<file path="src/rtl/seg7_scan_mux.sv">
// Time-multiplexed seven-segment scanner with blank interval and frame-synchronous update.
// Optional LEADING_ZERO_SUPPRESS_EN: dark leading zero digits (digit 0 always shown).
module seg7_scan_mux #(
  parameter int NUM_DIGITS     = 8,
  parameter int CLK_DIV        = 1000,
  parameter int BLANK_CYCLES   = 50,
  parameter int SEL_ACTIVE_LOW = 1
) (
  input  logic                    clk,
  input  logic                    rst,
  input  logic [4*NUM_DIGITS-1:0] digits,
  input  logic [NUM_DIGITS-1:0]   dp_in,
  input  logic [NUM_DIGITS-1:0]   blank,
  input  logic                    load,
  output logic [NUM_DIGITS-1:0]   select,
  output logic [6:0]              segment7x,
  output logic                    dp,
  output logic                    frame_done
);

  localparam int CW = $clog2(CLK_DIV);
  localparam int IW = (NUM_DIGITS > 1) ? $clog2(NUM_DIGITS) : 1;
  localparam logic [CW-1:0] CNT_LAST  = CW'(CLK_DIV - 1);
  localparam logic [CW-1:0] BLANK_END = CW'(BLANK_CYCLES);
  localparam logic [IW-1:0] IDX_LAST  = IW'(NUM_DIGITS - 1);
  localparam logic [NUM_DIGITS-1:0] SEL_OFF =
    (SEL_ACTIVE_LOW != 0) ? '1 : '0;

  logic [CW-1:0]           cnt_q, cnt_d;
  logic [IW-1:0]           idx_q, idx_d;
  logic                    pend_q, pend_d;
  logic [4*NUM_DIGITS-1:0] dig_pd_q, dig_pd_d;
  logic [NUM_DIGITS-1:0]   dp_pd_q, dp_pd_d;
  logic [NUM_DIGITS-1:0]   blk_pd_q, blk_pd_d;
  logic [4*NUM_DIGITS-1:0] dig_sh_q, dig_sh_d;
  logic [NUM_DIGITS-1:0]   dp_sh_q, dp_sh_d;
  logic [NUM_DIGITS-1:0]   blk_sh_q, blk_sh_d;
  logic [NUM_DIGITS-1:0]   sel_q, sel_d;
  logic [6:0]              seg_q, seg_d;
  logic                    dpo_q, dpo_d;
  logic                    fd_q, fd_d;

  logic                    wrap;
  logic [NUM_DIGITS-1:0]   hide;
  logic [NUM_DIGITS-1:0]   sel_raw;
  logic [3:0]              nib;
  logic                    on;

  function automatic logic [6:0] dec7(input logic [3:0] n);
    logic [6:0] s;
    unique case (n)
      4'h0: s = 7'h3F;
      4'h1: s = 7'h06;
      4'h2: s = 7'h5B;
      4'h3: s = 7'h4F;
      4'h4: s = 7'h66;
      4'h5: s = 7'h6D;
      4'h6: s = 7'h7D;
      4'h7: s = 7'h07;
      4'h8: s = 7'h7F;
      4'h9: s = 7'h6F;
      4'hA: s = 7'h77;
      4'hB: s = 7'h7C;
      4'hC: s = 7'h39;
      4'hD: s = 7'h5E;
      4'hE: s = 7'h79;
      4'hF: s = 7'h71;
    endcase
    return s;
  endfunction

  assign wrap = (idx_q == IDX_LAST) && (cnt_q == CNT_LAST);

  always_comb begin
    cnt_d = cnt_q + 1'b1;
    idx_d = idx_q;
    if (cnt_q == CNT_LAST) begin
      cnt_d = '0;
      idx_d = (idx_q == IDX_LAST) ? '0 : idx_q + 1'b1;
    end
  end

  // A load on the wrap cycle bypasses the pending stage entirely.
  always_comb begin
    dig_pd_d = load ? digits : dig_pd_q;
    dp_pd_d  = load ? dp_in  : dp_pd_q;
    blk_pd_d = load ? blank  : blk_pd_q;
    pend_d   = wrap ? 1'b0 : (load | pend_q);
    dig_sh_d = dig_sh_q;
    dp_sh_d  = dp_sh_q;
    blk_sh_d = blk_sh_q;
    if (wrap && load) begin
      dig_sh_d = digits;
      dp_sh_d  = dp_in;
      blk_sh_d = blank;
    end else if (wrap && pend_q) begin
      dig_sh_d = dig_pd_q;
      dp_sh_d  = dp_pd_q;
      blk_sh_d = blk_pd_q;
    end
  end

`ifdef LEADING_ZERO_SUPPRESS_EN
  always_comb begin
    logic lead;
    lead = 1'b1;
    hide = blk_sh_d;
    for (int i = NUM_DIGITS - 1; i > 0; i--) begin
      if (lead && (dig_sh_d[i*4 +: 4] == 4'h0)) hide[i] = 1'b1;
      else lead = 1'b0;
    end
  end
`else
  assign hide = blk_sh_d;
`endif

  // Outputs are computed from next state so they line up with cnt/idx.
  always_comb begin
    nib     = dig_sh_d[idx_d*4 +: 4];
    on      = (cnt_d >= BLANK_END) && !hide[idx_d];
    sel_raw = '0;
    if (on) sel_raw[idx_d] = 1'b1;
    sel_d = (SEL_ACTIVE_LOW != 0) ? ~sel_raw : sel_raw;
    seg_d = on ? dec7(nib) : 7'h00;
    dpo_d = on & dp_sh_d[idx_d];
    fd_d  = (idx_d == IDX_LAST) && (cnt_d == CNT_LAST);
  end

  always_ff @(posedge clk) begin
    if (rst) begin
      cnt_q    <= '0;
      idx_q    <= '0;
      pend_q   <= 1'b0;
      dig_pd_q <= '0;
      dp_pd_q  <= '0;
      blk_pd_q <= '0;
      dig_sh_q <= '0;
      dp_sh_q  <= '0;
      blk_sh_q <= '1;
      sel_q    <= SEL_OFF;
      seg_q    <= 7'h00;
      dpo_q    <= 1'b0;
      fd_q     <= 1'b0;
    end else begin
      cnt_q    <= cnt_d;
      idx_q    <= idx_d;
      pend_q   <= pend_d;
      dig_pd_q <= dig_pd_d;
      dp_pd_q  <= dp_pd_d;
      blk_pd_q <= blk_pd_d;
      dig_sh_q <= dig_sh_d;
      dp_sh_q  <= dp_sh_d;
      blk_sh_q <= blk_sh_d;
      sel_q    <= sel_d;
      seg_q    <= seg_d;
      dpo_q    <= dpo_d;
      fd_q     <= fd_d;
    end
  end

  assign select     = sel_q;
  assign segment7x  = seg_q;
  assign dp         = dpo_q;
  assign frame_done = fd_q;

endmodule

</file>
<file path="config.mk">
export PLATFORM = ihp-sg13g2
export DESIGN_NAME = seg7_scan_mux
export DESIGN_NICKNAME = d
export VERILOG_FILES = /design/src/rtl/seg7_scan_mux.sv
export SDC_FILE = /design/constraint.sdc
export NUM_CORES = 1
export LEC_CHECK = 0
export ABC_AREA = 1
export ABC_CLOCK_PERIOD_IN_PS = 1760
export BUFFER_PORTS_ARGS = -buffer_cell sg13g2_buf_2
export CORE_UTILIZATION = 44
export DETAILED_ROUTE_END_ITERATION = 8
export GPL_TIMING_DRIVEN = 0
export PLACE_DENSITY = 0.64
export REMOVE_ABC_BUFFERS = 1
export SLEW_MARGIN = 5
export SYNTH_ARGS = -nofsm -noshare
export SYNTH_HDL_FRONTEND = slang
export SYNTH_SLANG_ARGS = --single-unit
</file>
<file path="constraint.sdc">
create_clock -name clk -period 1.76 [get_ports clk]
set_clock_uncertainty 0.1 [all_clocks]
set_input_delay 0.176 -clock clk [delete_from_list [all_inputs] [get_ports clk]]
set_output_delay 0.176 -clock clk [all_outputs]
set_load 0.02 [all_outputs]
</file>
=== Word level (Yosys, flattened, before mapping) ===
Memory sizes are Yosys's and may differ from the RTL's. A register that Yosys moved wholly into a read port is not among the register bits.
Cells that the tools add are included.

* Add/subtract/negate cells: 2
* $lt $le $gt $ge: 3
* Equality and inequality tests: 4
* Shift operators: 1
* Muxes and demuxes: 16
* Bitwise gates (word level): 4
* Reductions and logical operators: 9

{| class="wikitable"
|+ Operators with widths
! cell !! number
|-
| two-way mux 32 bit || 2
|-
| two-way mux 8 bit || 5
|-
| variable part select 32 x 6 -> 4 bit || 1
|-
| == test 10 bit, second input constant || 2
|-
| adder 10 x 1 -> 10 bit, second input constant || 1
|-
| >= comparator 10 x 6 -> 1 bit, second input constant || 1
|-
| two-way mux 10 bit || 1
|-
| NOT 8 bit || 1
|-
| binary-select mux 1 bit (select 3 bit) || 2
|-
| == test 3 bit, second input constant || 2
|-
| logical AND 1 bit || 6
|-
| two-way mux 3 bit || 2
|-
| < comparator 3 x 4 -> 1 bit, second input constant || 1
|-
| OR reduction 2 bit || 2
|-
| adder 3 x 1 -> 3 bit, second input constant || 1
|-
| demux 1 bit (select 3 bit) || 1
|-
| >= comparator 3 x 1 -> 1 bit, second input constant || 1
|-
| two-way mux 1 bit || 3
|-
| AND 1 bit || 1
|-
| zero test 1 bit || 1
|-
| NOT 1 bit || 1
|-
| bitwise OR 1 bit || 1
|}

* Flip-flop bits (word level): 120
* Bits in read-only memories: 112
* Bits of input ports: 51
* Output and inout bits: 17
* Word-level logic and storage cells: 52
* Memories: 1

{| class="wikitable"
|+ Memory list
! memory !! words !! width !! rd ports !! clocked after memory_dff !! wr ports !! RTL line !! text
|-
| (name not given) || 16 || 7 || 1 || 1 || 0 || 51 || <nowiki>unique case (n)</nowiki>
|}

=== Logic depth before layout (Yosys ltp) ===
Gate-level depths: netlist of run 1.

* Word-level depth: 11
* Mapped depth: 22
* Gate-level depth less buffers: 21

=== Least setup slack after synthesis of run 1 ===
No wires, ideal clock.

* Kind: register -> register
* Start: register cnt_q[0]
* End: register seg_q[0], in the netlist segment7x[0]
* Library setup time: 120 ps
* Data arrival time: 1694 ps
* Required time: 1540 ps
* Slack: -154 ps
* Stages on the path, launching flop included: 18
* Buffers on the path: 5
* Clock period less this slack: 1914 ps
* Cells stage by stage: dfrbpq_1 -> nand2_2 -> nor2_2 -> nand3_1 -> nor3_2 -> buf_8 -> nand3_1 -> buf_4 -> buf_8 -> buf_8 -> buf_8 -> nand2_1 -> a22oi_1 -> a221oi_1 -> nand2_2 -> inv_4 -> nand2_1 -> nor2_1

* Word-level cells in the longest chain between the ends: 11
* Elaborated cells on any way between the ends: 19
* Classes of those cells: add/sub (1); order compare (1); eq/ne (1); shift (1); mux (8); bitwise (1); reduce/logical (6)

{| class="wikitable"
|+ RTL lines
! item !! RTL line !! text
|-
| start, declared || 29 || <nowiki>logic [CW-1:0] cnt_q, cnt_d;</nowiki>
|-
| start signal, assigned || 145 || <nowiki>cnt_q <= cnt_d;</nowiki>
|-
| branches (longest 11 deep; another with adder 10 x 1 -> 10 bit) || - ||
|-
| end, declared || 39 || <nowiki>logic [6:0] seg_q, seg_d;</nowiki>
|}

Parallel ways; which one is timed is not known. The select of a mux whose other input is x is not followed.
A chain may end at the register's enable or synchronous reset.

=== Final worst setup path of run 1 ===
* Start: register cnt_q[0]
* End: register seg_q[3], in the netlist segment7x[3]

The elaborated chain is that of the path after synthesis.

==> flow_metrics.tcl, run 1 <==
set metrics [dict create \
    outcome "complete, but fails checks" \
    failed_checks "max-fanout violations, negative setup slack" \
    arrival_ns 2.38 \
    antenna_cells 0 \
    clk_path_buf_depth 3 \
    cts.sinks 127 \
    irDropWorstVdd_mv 5.15 \
    numCtsBuffers 49 \
    viasPerCell 5.37 \
    fin_nets 1288 \
    n_tap_cell 0 \
    pin_count 68 \
    setup_slack_ns -0.480 \
    hp-class "input pin to register" \
    overflow 0 \
    maxSlewViolCount 0 \
    r2r-start "cnt_q[0]$_SDFF_PP0_" \
    crit_chain "buf_1 -> nand3_1 -> buf_1 -> nor2_1 -> nand3_1 -> nand2_1 -> nand3_1 -> inv_2 -> nand3_1 -> nand2_2 -> nor2_2 -> nand2_2 -> nor2_2 -> nor2_2 -> nand2_2 -> nand2_1 -> nor2b_2" \
    cp_num_buf_inv 3 \
    crit_top_cell "nand3_1" \
    grt.busiest_layer "Metal2" \
    drtIter0Drc 332 \
    io_buffers 67 \
    antenna_found_initial 0 \
    reg2regPathDepth 17 \
    grt.metal2_usage_pct 23.3 \
    final_common_cell "tiehi" \
    mostFrequentLayoutCells "tiehi, dfrbpq_1, nand2_1, inv_1, buf_1" \
    synth-xor-area-share_pct 0.472 \
    rrSetupSlack_ns -0.48 \
    syn_to_final_growth_pct 46.8 \
    synth_warnings 1 \
    track_usage_pct 9.49 \
    min_from "rst" \
    seq_area_frac_synth_pct 50.6 \
    root_buffer "buf_8" \
    vias 6639 \
    metal4_usage_pct 0.595 \
    nFillCells 1334 \
    synth-compound-area-share_pct 10.2 \
    synth_cell_types 29 \
    hold_depth 3 \
    startpoint_type "register" \
    clkTransAtPathRegs_ns 0.02 \
    final-setup-viol-count 23 \
    crit_family "simple AND/OR/NAND/NOR gates" \
    grt_use_metal3_pct 15.0 \
    whs_ns 0.0281 \
    worstSetupPathDepth 17 \
    crit_path_top_delay_cell "nand3_1" \
    synth_area_um2 12300 \
    drive_gt1_share_pct 25.0 \
    ys_ff_latch 127 \
    chipWidth_um 202 \
    wl_per_cell_um 23.7 \
    maxCapViolations 0 \
    synth_simple_gate_area_share_pct 29.3 \
    rsz0062_at_grt "true" \
    insertion_delay_ns 0.37 \
    path_max_fanout 5 \
    coreArea_um2 27100 \
    synthCells 847 \
    avgSynthCellArea_um2 14.5 \
    min_to "dp_sh_q[4]$_SDFF_PP0_" \
    hpwl_mm 19.7 \
    cts_max_level 5 \
    die-area_um2 40900 \
    report.final.hold_viol_count 0 \
    cp-end-kind "register" \
    grt_max_degree 17 \
    grt_pass1_vias 6789 \
    period_minus_slack_ns 2.24 \
    drtAntennaViolNets 0 \
    start_util_pct 45.4 \
    fmax_ghz 0.446 \
    cts_tree "built" \
    leakage_uw 0.712 \
    slowest_delay_ns 0.23 \
    synth_comb_area_leader "simple AND/OR/NAND/NOR gates" \
    gp_congestion 0.485 \
    placed_area_um2 13800 \
    drv_fanout 1 \
    pwr_density_cell_nw_per_um2 447 \
    tightest_slew_ns 0.232 \
    fp.dieH_um 202 \
    remaining_drc_errors 0 \
    r2r-end "segment7x[3]$_SDFF_PP0_" \
    fin_crit_sh_pct 127 \
    worstSetupPathType "register to register" \
    grt_pass1_wl_mm 44.8 \
    core.rowCount 43 \
    synth_mux_area_share_pct 0 \
    postLayoutCellArea_um2 18000 \
    dr.pass1.iters 4 \
    slew_headroom_pct 90.8 \
    required_ns 1.90 \
    wl_mm 29.3 \
]
==> tightest hold or removal path, stage by stage <==
cell    delay [ns]
buf_2         0.05
buf_1         0.16
nor2_1        0.07
==> worst max-delay path by stage <==
stage	start	endpoint	slack, ns
after floorplan	cnt_q[0]$_SDFF_PP0_	segment7x[0]$_SDFF_PP0_	-1.85
after global placement	cnt_q[0]$_SDFF_PP0_	segment7x[0]$_SDFF_PP0_	-4.13
after detailed placement	cnt_q[0]$_SDFF_PP0_	segment7x[0]$_SDFF_PP0_	-1.47
after CTS	cnt_q[4]$_SDFF_PP0_	segment7x[1]$_SDFF_PP0_	-0.50
after global routing	cnt_q[0]$_SDFF_PP0_	segment7x[0]$_SDFF_PP0_	-0.63
final	cnt_q[0]$_SDFF_PP0_	segment7x[3]$_SDFF_PP0_	-0.48
==> state kept, by name, indices dropped and copies added (netlist names) <==
name        count
dig_pd_q       32
dig_sh_q       32
cnt_q          10
blk_pd_q        8
blk_sh_q        8
dp_pd_q         8
dp_sh_q         8
select          8
segment7x       7
idx_q           3
dp              1
frame_done      1
pend_q          1
==> logic make-up after synthesis <==
| family | count (synthesis) |
|---|---|
| AOI/OAI and AO/OA | 134 |
| xor gates and xnor gates | 4 |
| buffers and inverters | 162 |
| DFF | 127 |
| other | 1 |
| and+or+nand+nor | 419 |
==> synth_stat cells, drive strengths merged <==
master  instances  area, um^2
nand2         147        1120
dfrbpq        127        6220
inv           111         631
nor2           97         726
nand3          85         771
a21oi          64         591
o21ai          63         572
buf            51         528
and3           26         330
nand4          24         261
nor2b          16         156
nor3           11         114
nand2b          9        81.6
a22oi           4        43.4
nor4            4        43.5
xnor2           4        58.1
a221oi          2        29.0
a21o            1        12.7
tiehi           1        7.26
==> metrics by stage <==
step	utilization, %	cells	total power, uW	TNS (ns)	setup WS (ns)
5_1_grt	66.7	1236	8270	-11.29	-0.633
2_1_floorplan	-	922	4090	-85.83	-1.85
3_5_place_dp	51.0	1062	4220	-58.20	-1.47
4_1_cts	64.4	1219	8070	-8.61	-0.497
3_3_place_gp	49.1	989	4200	-239.60	-4.13
6_report	66.7	1236	8060	-6.90	-0.480
==> area by class of cell <==
type,instances,area [um^2],share of cell area (%)
clock buffer,49,1500,8.33
sequential,127,6240,34.6
clock inverter,1,5.44,0.0302
tie,127,922,5.11
timing repair buffer,264,3430,19.0
inverter,111,695,3.85
multi-input combinational,557,5260,29.1
==> repair_timing <==
item | CTS | global route
endpoints found under the setup margin | 64 | 72
pin swaps | 30 | 49
setup buffers | 60 | 35
hold buffers | 48 | 0
hold endpoints to repair | 91 | 0
gates resized for setup | 151 | 84
==> where the power goes <==
group,internal [uW],switching [uW]
sequential,3950,26.7
combinational,130,166
clock,2690,1100
==> metal layers <==
| layer | routed length (um) | vias to the layer above |
|---|---|---|
| Metal3 | 12700 | 160 |
| Metal5 | 10 | - |
| Metal2 | 15400 | 2964 |
| Metal1 | - | 3513 |
| Metal4 | 1170 | 2 |
Note: power is estimated with default switching activity, not from simulation.
==> run 2, diff against run 1 <==
--- a/config.mk
+++ b/config.mk
@@ -10,8 +10,10 @@
 export BUFFER_PORTS_ARGS = -buffer_cell sg13g2_buf_2
 export CORE_UTILIZATION = 44
 export DETAILED_ROUTE_END_ITERATION = 8
+export GPL_ROUTABILITY_DRIVEN = 1
 export GPL_TIMING_DRIVEN = 0
 export PLACE_DENSITY = 0.64
+export RECOVER_POWER = 25
 export REMOVE_ABC_BUFFERS = 1
 export SLEW_MARGIN = 5
 export SYNTH_ARGS = -nofsm -noshare
==> run 2 against run 1 <==
Compared with the run above:
- the flow still finishes with violations (max-fanout violations, negative setup slack)
- worst setup slack improved by 0.018 ns
- combinational power barely moved
- global-route usage unchanged
- sequential share of layout area is 0.070 points higher
- first-iteration DRC count shrank 3.3%
==> flow_metrics.tcl, run 2 (same netlist as run 1, synthesis figures left out) <==
set metrics [dict create \
    viasPerCell 5.37 \
    wl_metal2_mm 15.4 \
    maxSlewViolCount 0 \
    slowest_delay_ns 0.22 \
    drive_gt1_share_pct 23.5 \
    crit_top_cell "nand3_1" \
    drtIter0Drc 321 \
    die-area_um2 40900 \
    hpwl_mm 19.7 \
    grt_pass1_vias 6789 \
    final.setup.tns_ns -6.85 \
    maxCapViolations 0 \
    fin_crit_sh_pct 126 \
    rsz0062_at_grt "true" \
    irDropWorstVdd_mv 5.15 \
    antenna_found_initial 0 \
    antenna_cells 0 \
    cts_tree "built" \
    period_minus_slack_ns 2.22 \
    setup_slack_ns -0.462 \
    crit_chain "buf_1 -> nand3_1 -> buf_1 -> nor2_1 -> nand3_1 -> nand2_1 -> nand3_1 -> inv_2 -> nand3_1 -> nand2_2 -> nor2_2 -> nand2_2 -> nor2_2 -> nor2_2 -> nand2_2 -> nand2_1 -> nor2b_2" \
    startpoint_type "register" \
    crit_path_top_delay_cell "nand3_1" \
    overflow 0 \
    track_usage_pct 9.49 \
    io_buffers 67 \
    syn_to_final_growth_pct 46.5 \
    fin_cells 1236 \
    slew_headroom_pct 90.8 \
    required_ns 1.90 \
    outcome "complete, but fails checks" \
    metal4_length_mm 1.17 \
    whs_ns 0.0257 \
    final_common_cell "tiehi" \
    hp-class "input pin to register" \
    remaining_drc_errors 0 \
    clkTransAtPathRegs_ns 0.02 \
    wl_per_cell_um 23.7 \
    tightest_slew_ns 0.230 \
    dp_cells 1062 \
    chipWidth_um 202 \
    vias 6636 \
    path_max_fanout 5 \
    n_tap_cell 0 \
    drv_fanout 1 \
    wl_mm 29.2 \
    pin_count 68 \
    wl_metal3_mm 12.7 \
    cts_max_level 5 \
    fmax_ghz 0.450 \
    pwr_density_cell_nw_per_um2 448 \
    mostFrequentLayoutCells "tiehi, dfrbpq_1, buf_1, nand2_1, inv_1" \
    leakage_uw 0.712 \
    failed_checks "max-fanout violations, negative setup slack" \
    gp_congestion 0.485 \
    worstSetupPathType "register to register" \
    report.final.hold_viol_count 0 \
    fp.dieH_um 202 \
    drtAntennaViolNets 0 \
    arrival_ns 2.37 \
    grt_max_degree 17 \
    clk_path_buf_depth 3 \
    reg_top3 "dig_pd_q x32, dig_sh_q x32, cnt_q x10" \
    crit_family "simple AND/OR/NAND/NOR gates" \
    cp_num_buf_inv 3 \
    coreArea_um2 27100 \
    power_uw 8060 \
    core.rowCount 43 \
    cp-end-kind "register" \
    cts.sinks 127 \
    start_util_pct 45.4 \
    numCtsBuffers 49 \
    root_buffer "buf_8" \
    grt_pass1_wl_mm 44.8 \
    dr.pass1.iters 4 \
    insertion_delay_ns 0.37 \
    fin_nets 1288 \
    final-setup-viol-count 24 \
    dr.max_layer_used "Metal5" \
]
[run 2: cell count changes in the layout (fill, tap and decap cells not counted)]
cell	previous run	this run
buf_1	93	111
buf_2	85	67
nor2_1	64	65
nor2_2	33	32
[run 2: worst register-to-register path, stage by stage (launching register included)]
cell and delay (ns):
dfrbpq_2 0.19, buf_1 0.12, nand3_1 0.14, buf_1 0.11
nor2_1 0.09, nand3_1 0.11, nand2_1 0.12, nand3_1 0.22
inv_2 0.20, nand3_1 0.14, nand2_2 0.07, nor2_2 0.05
nand2_2 0.08, nor2_2 0.06, nor2_2 0.09, nand2_2 0.06
nand2_1 0.04, nor2b_2 0.11
[run 2: power breakdown]
part	internal, uW	switching (uW)	total, uW
clock	2690	1100	3790
combinational	130	166	296
sequential	3950	26.7	3970
total	6770	1290	8060
[run 2: metrics by stage]
step,setup WS [ns],utilization (%),instance area [um^2]
after detailed placement,-1.47,51.0,13800
after CTS,-0.497,64.4,17400
final,-0.462,66.5,18000
after global routing,-0.633,66.5,18000
after floorplan,-1.85,-,12700
after global placement,-4.13,49.1,13300
[run 2: metal layers]
metal,vias to the layer above,global-route usage [%]
Metal1,3515,-
Metal2,2961,23.3
Metal3,158,15.0
Metal4,2,0.595
Metal5,-,0
[run 2: cell type report]
class / instances / area (um^2)
Fill cell: 1343 / 9060
Inverter: 111 / 695
Clock inverter: 1 / 5.44
Sequential cell: 127 / 6240
Clock buffer: 49 / 1500
Timing Repair Buffer: 264 / 3390
Tie cell: 127 / 922
Multi-Input combinational cell: 557 / 5260
[run 2: what timing repair did]
action                                  CTS  global route
setup buffers                            60            35
hold buffers                             48             0
cloned                                    0             0
resized for setup                       151            84
endpoints found under the hold margin    91             0
pin swaps                                30            49
endpoints found under the setup margin   64            72
[run 2: path summary, 6_finish.rpt]
path / from / to / slack [ns] / cells after the start
max: cnt_q[0]$_SDFF_PP0_ / segment7x[3]$_SDFF_PP0_ / -0.46 / 17
min: rst / dp_sh_q[4]$_SDFF_PP0_ / 0.03 / 3
max reg2reg: cnt_q[0]$_SDFF_PP0_ / segment7x[3]$_SDFF_PP0_ / -0.46 / 17
min reg2reg: blk_pd_q[5]$_SDFFE_PP0P_ / blk_pd_q[5]$_SDFFE_PP0P_ / 0.21 / 2
==> run 3, diff against run 2 <==
--- a/config.mk
+++ b/config.mk
@@ -5,14 +5,13 @@
 export SDC_FILE = /design/constraint.sdc
 export NUM_CORES = 1
 export LEC_CHECK = 0
-export ABC_AREA = 1
 export ABC_CLOCK_PERIOD_IN_PS = 1760
 export BUFFER_PORTS_ARGS = -buffer_cell sg13g2_buf_2
 export CORE_UTILIZATION = 44
 export DETAILED_ROUTE_END_ITERATION = 8
 export GPL_ROUTABILITY_DRIVEN = 1
 export GPL_TIMING_DRIVEN = 0
-export PLACE_DENSITY = 0.64
+export PLACE_DENSITY = 0.63
 export RECOVER_POWER = 25
 export REMOVE_ABC_BUFFERS = 1
 export SLEW_MARGIN = 5
==> run 3 against run 2 <==
Compared with the run above:
- the run still ends with max-fanout violations, negative setup slack unresolved
- critical path type unchanged
- combinational power increased by 5%
- clock power about the same
- sequential share of layout area decreased by 1.9 points
- worst setup slack got worse by 0.26 ns
- flip-flop and latch count unchanged
- largest power group unchanged
- highest routed layer unchanged
==> flow_metrics.tcl, run 3 <==
set metrics [dict create \
    outcome "complete, but fails checks" \
    failed_checks "max-fanout violations, negative setup slack" \
    dr.pass1.iters 4 \
    start_util_pct 45.4 \
    fmax_ghz 0.402 \
    rsz0062_at_grt "true" \
    metal4_length_mm 1.97 \
    final-seq-area_um2 6240 \
    synth_cell_types 36 \
    path_max_fanout 4 \
    numCtsBuffers 49 \
    synthCells 885 \
    hp-class "input pin to register" \
    clkTransAtPathRegs_ns 0.02 \
    fin_nets 1343 \
    synth_top_area_share_pct 46.1 \
    worstSetupPathType "register to register" \
    seq_area_frac_synth_pct 46.1 \
    clk_path_buf_depth 3 \
    slowest_delay_ns 0.29 \
    track_usage_pct 10.7 \
    synth_common_cells "dfrbpq_1, nand2_1, a21oi_1" \
    wl_per_cell_um 27.6 \
    drtIter0Drc 413 \
    avgSynthCellArea_um2 15.2 \
    synth_warnings 1 \
    grt_max_degree 17 \
    synth-xor-area-share_pct 1.08 \
    ys_ff_latch 127 \
    synth.largest_area_cell "dfrbpq_1" \
    chipWidth_um 210 \
    crit_chain "nand3_1 -> or4_1 -> buf_8 -> buf_16 -> buf_16 -> nor2_2 -> buf_8 -> buf_16 -> mux2_1 -> mux2_2 -> mux2_1 -> a22oi_1 -> or2_1 -> and4_2 -> buf_8 -> nand3_1" \
    pin_count 68 \
    syn_to_final_growth_pct 41.4 \
    slew_headroom_pct 86.6 \
    maxCapViolations 0 \
    final_common_cell "buf_1" \
    synth_area_um2 13500 \
    drv_fanout 1 \
    grt_pass1_vias 7765 \
    nFillCells 1510 \
    remaining_drc_errors 0 \
    multi_input_area_um2 6320 \
    irDropWorstVdd_mv 7.40 \
    cts.sinks 127 \
    leakage_uw 0.815 \
    drtAntennaViolNets 0 \
    final-setup-viol-count 26 \
    grt_pass1_wl_mm 54.2 \
    antenna_found_initial 0 \
    cts_tree "built" \
    required_ns 1.88 \
    core.rowCount 45 \
    synth_area_leaders "dfrbpq_1, nand2_1, a21oi_1" \
    wl_metal2_mm 17.9 \
    viasPerCell 5.92 \
    arrival_ns 2.61 \
    dp_cells 1090 \
    startpoint_type "register" \
    die-area_um2 44100 \
    maxSlewViolCount 0 \
    pre_cts_ws_ns -2.07 \
    fin_cells 1291 \
    insertion_delay_ns 0.38 \
    wl_metal3_mm 15.7 \
    mostFrequentLayoutCells "buf_1, tiehi, nand2_1, dfrbpq_1, a21oi_1" \
    cp-end-kind "register" \
    synth_simple_gate_area_share_pct 24.9 \
    crit_path_top_delay_cell "or4_1" \
    synth-compound-area-share_pct 15.0 \
    reg_top3 "dig_pd_q x32, dig_sh_q x32, cnt_q x10" \
    root_buffer "buf_8" \
    gp_congestion 0.488 \
    hpwl_mm 25.4 \
    synth_top_flop_cell "dfrbpq_1" \
    io_buffers 67 \
    setup_slack_ns -0.725 \
    tightest_slew_ns 0.336 \
    wl_mm 35.6 \
    period_minus_slack_ns 2.49 \
    cts_max_level 5 \
    coreArea_um2 29700 \
    pwr_density_cell_nw_per_um2 423 \
    fp.dieH_um 210 \
    drive_gt1_share_pct 17.7 \
    dr.max_layer_used "Metal5" \
    fin_crit_sh_pct 141 \
    synth_mux_area_share_pct 4.87 \
    n_tap_cell 0 \
    antenna_cells 0 \
    synth_comb_area_leader "simple AND/OR/NAND/NOR gates" \
    report.final.hold_viol_count 0 \
    overflow 0 \
    vias 7645 \
]
[run 3: cell count changes after synthesis, sizes merged, moves of 27 or more]
cell    change
mux2       +32
inv        -73
nor3       +27
nor2       -28
nand3      -54
and2       +36
buf        +35
a221oi     +28
[run 3: critical path, delay by kind of cell (launching register included)]
kind | cells | cell delay (ns)
multiplexers | 3 | 0.43
AO/OA/AOI/OAI | 1 | 0.09
AND/OR/NAND/NOR | 6 | 0.97
buffers and inverters | 6 | 0.54
flip-flops | 1 | 0.18
[run 3: metal layers]
metal / global-route usage (%) / vias up
Metal4: 0.160 / 6
Metal3: 16.9 / 262
Metal2: 26.8 / 3518
Metal5: 0 / -
Metal1: - / 3859
[run 3: what timing repair did]
action / in CTS / in global routing
setup buffers: 76 / 40
hold endpoints to repair: 75 / 0
endpoints found under the setup margin: 67 / 55
pin swaps: 42 / 34
gates resized for setup: 140 / 59
hold buffers: 48 / 0
[run 3: final timing paths]
check                                  from                   endpoint  slack (ns)  cells after the start
setup / recovery        cnt_q[0]$_SDFF_PP0_       select[5]$_SDFF_PP1_       -0.73                     16
hold / removal                          rst    dp_pd_q[7]$_SDFFE_PP0P_        0.05                      3
setup reg to reg        cnt_q[0]$_SDFF_PP0_       select[5]$_SDFF_PP1_       -0.73                     16
hold reg to reg   dig_pd_q[15]$_SDFFE_PP0P_  dig_pd_q[15]$_SDFFE_PP0P_        0.20                      2
[run 3: stage by stage]
step           total power (uW)  setup TNS (ns)  hold WS (ns)  utilization [%]  area (um^2)
5_1_grt                    8300          -16.10        0.0493             64.2        19100
3_3_place_gp               4190         -325.72         0.192             47.6        14100
4_1_cts                    8090          -10.44        0.0414             61.9        18400
6_report                   8070          -11.89        0.0475             64.2        19100
3_5_place_dp               4220          -70.92         0.195             50.0        14900
2_1_floorplan              4080         -136.55         0.129                -        13500
[run 3: cell families after synthesis]
group           Yosys count
buf+inv                 124
flops                   127
other cells               1
xor+xnor                 10
compound gates          199
simple gates            390
mux                      34
[run 3: report_power, final]
part	switching, uW	internal (uW)	total (uW)
logic	178	134	312
registers	20.4	3930	3950
clock network	1110	2690	3810
total	1310	6760	8070
[run 3: layout make-up]
class | instances | share of cell area, %
multi-input cells | 633 | 33.2
flip-flops and latches | 127 | 32.7
repair buffers | 316 | 20.3
clock buffers | 49 | 7.89
tie cells | 127 | 4.83
inverters | 38 | 1.09
clock inverters | 1 | 0.0285
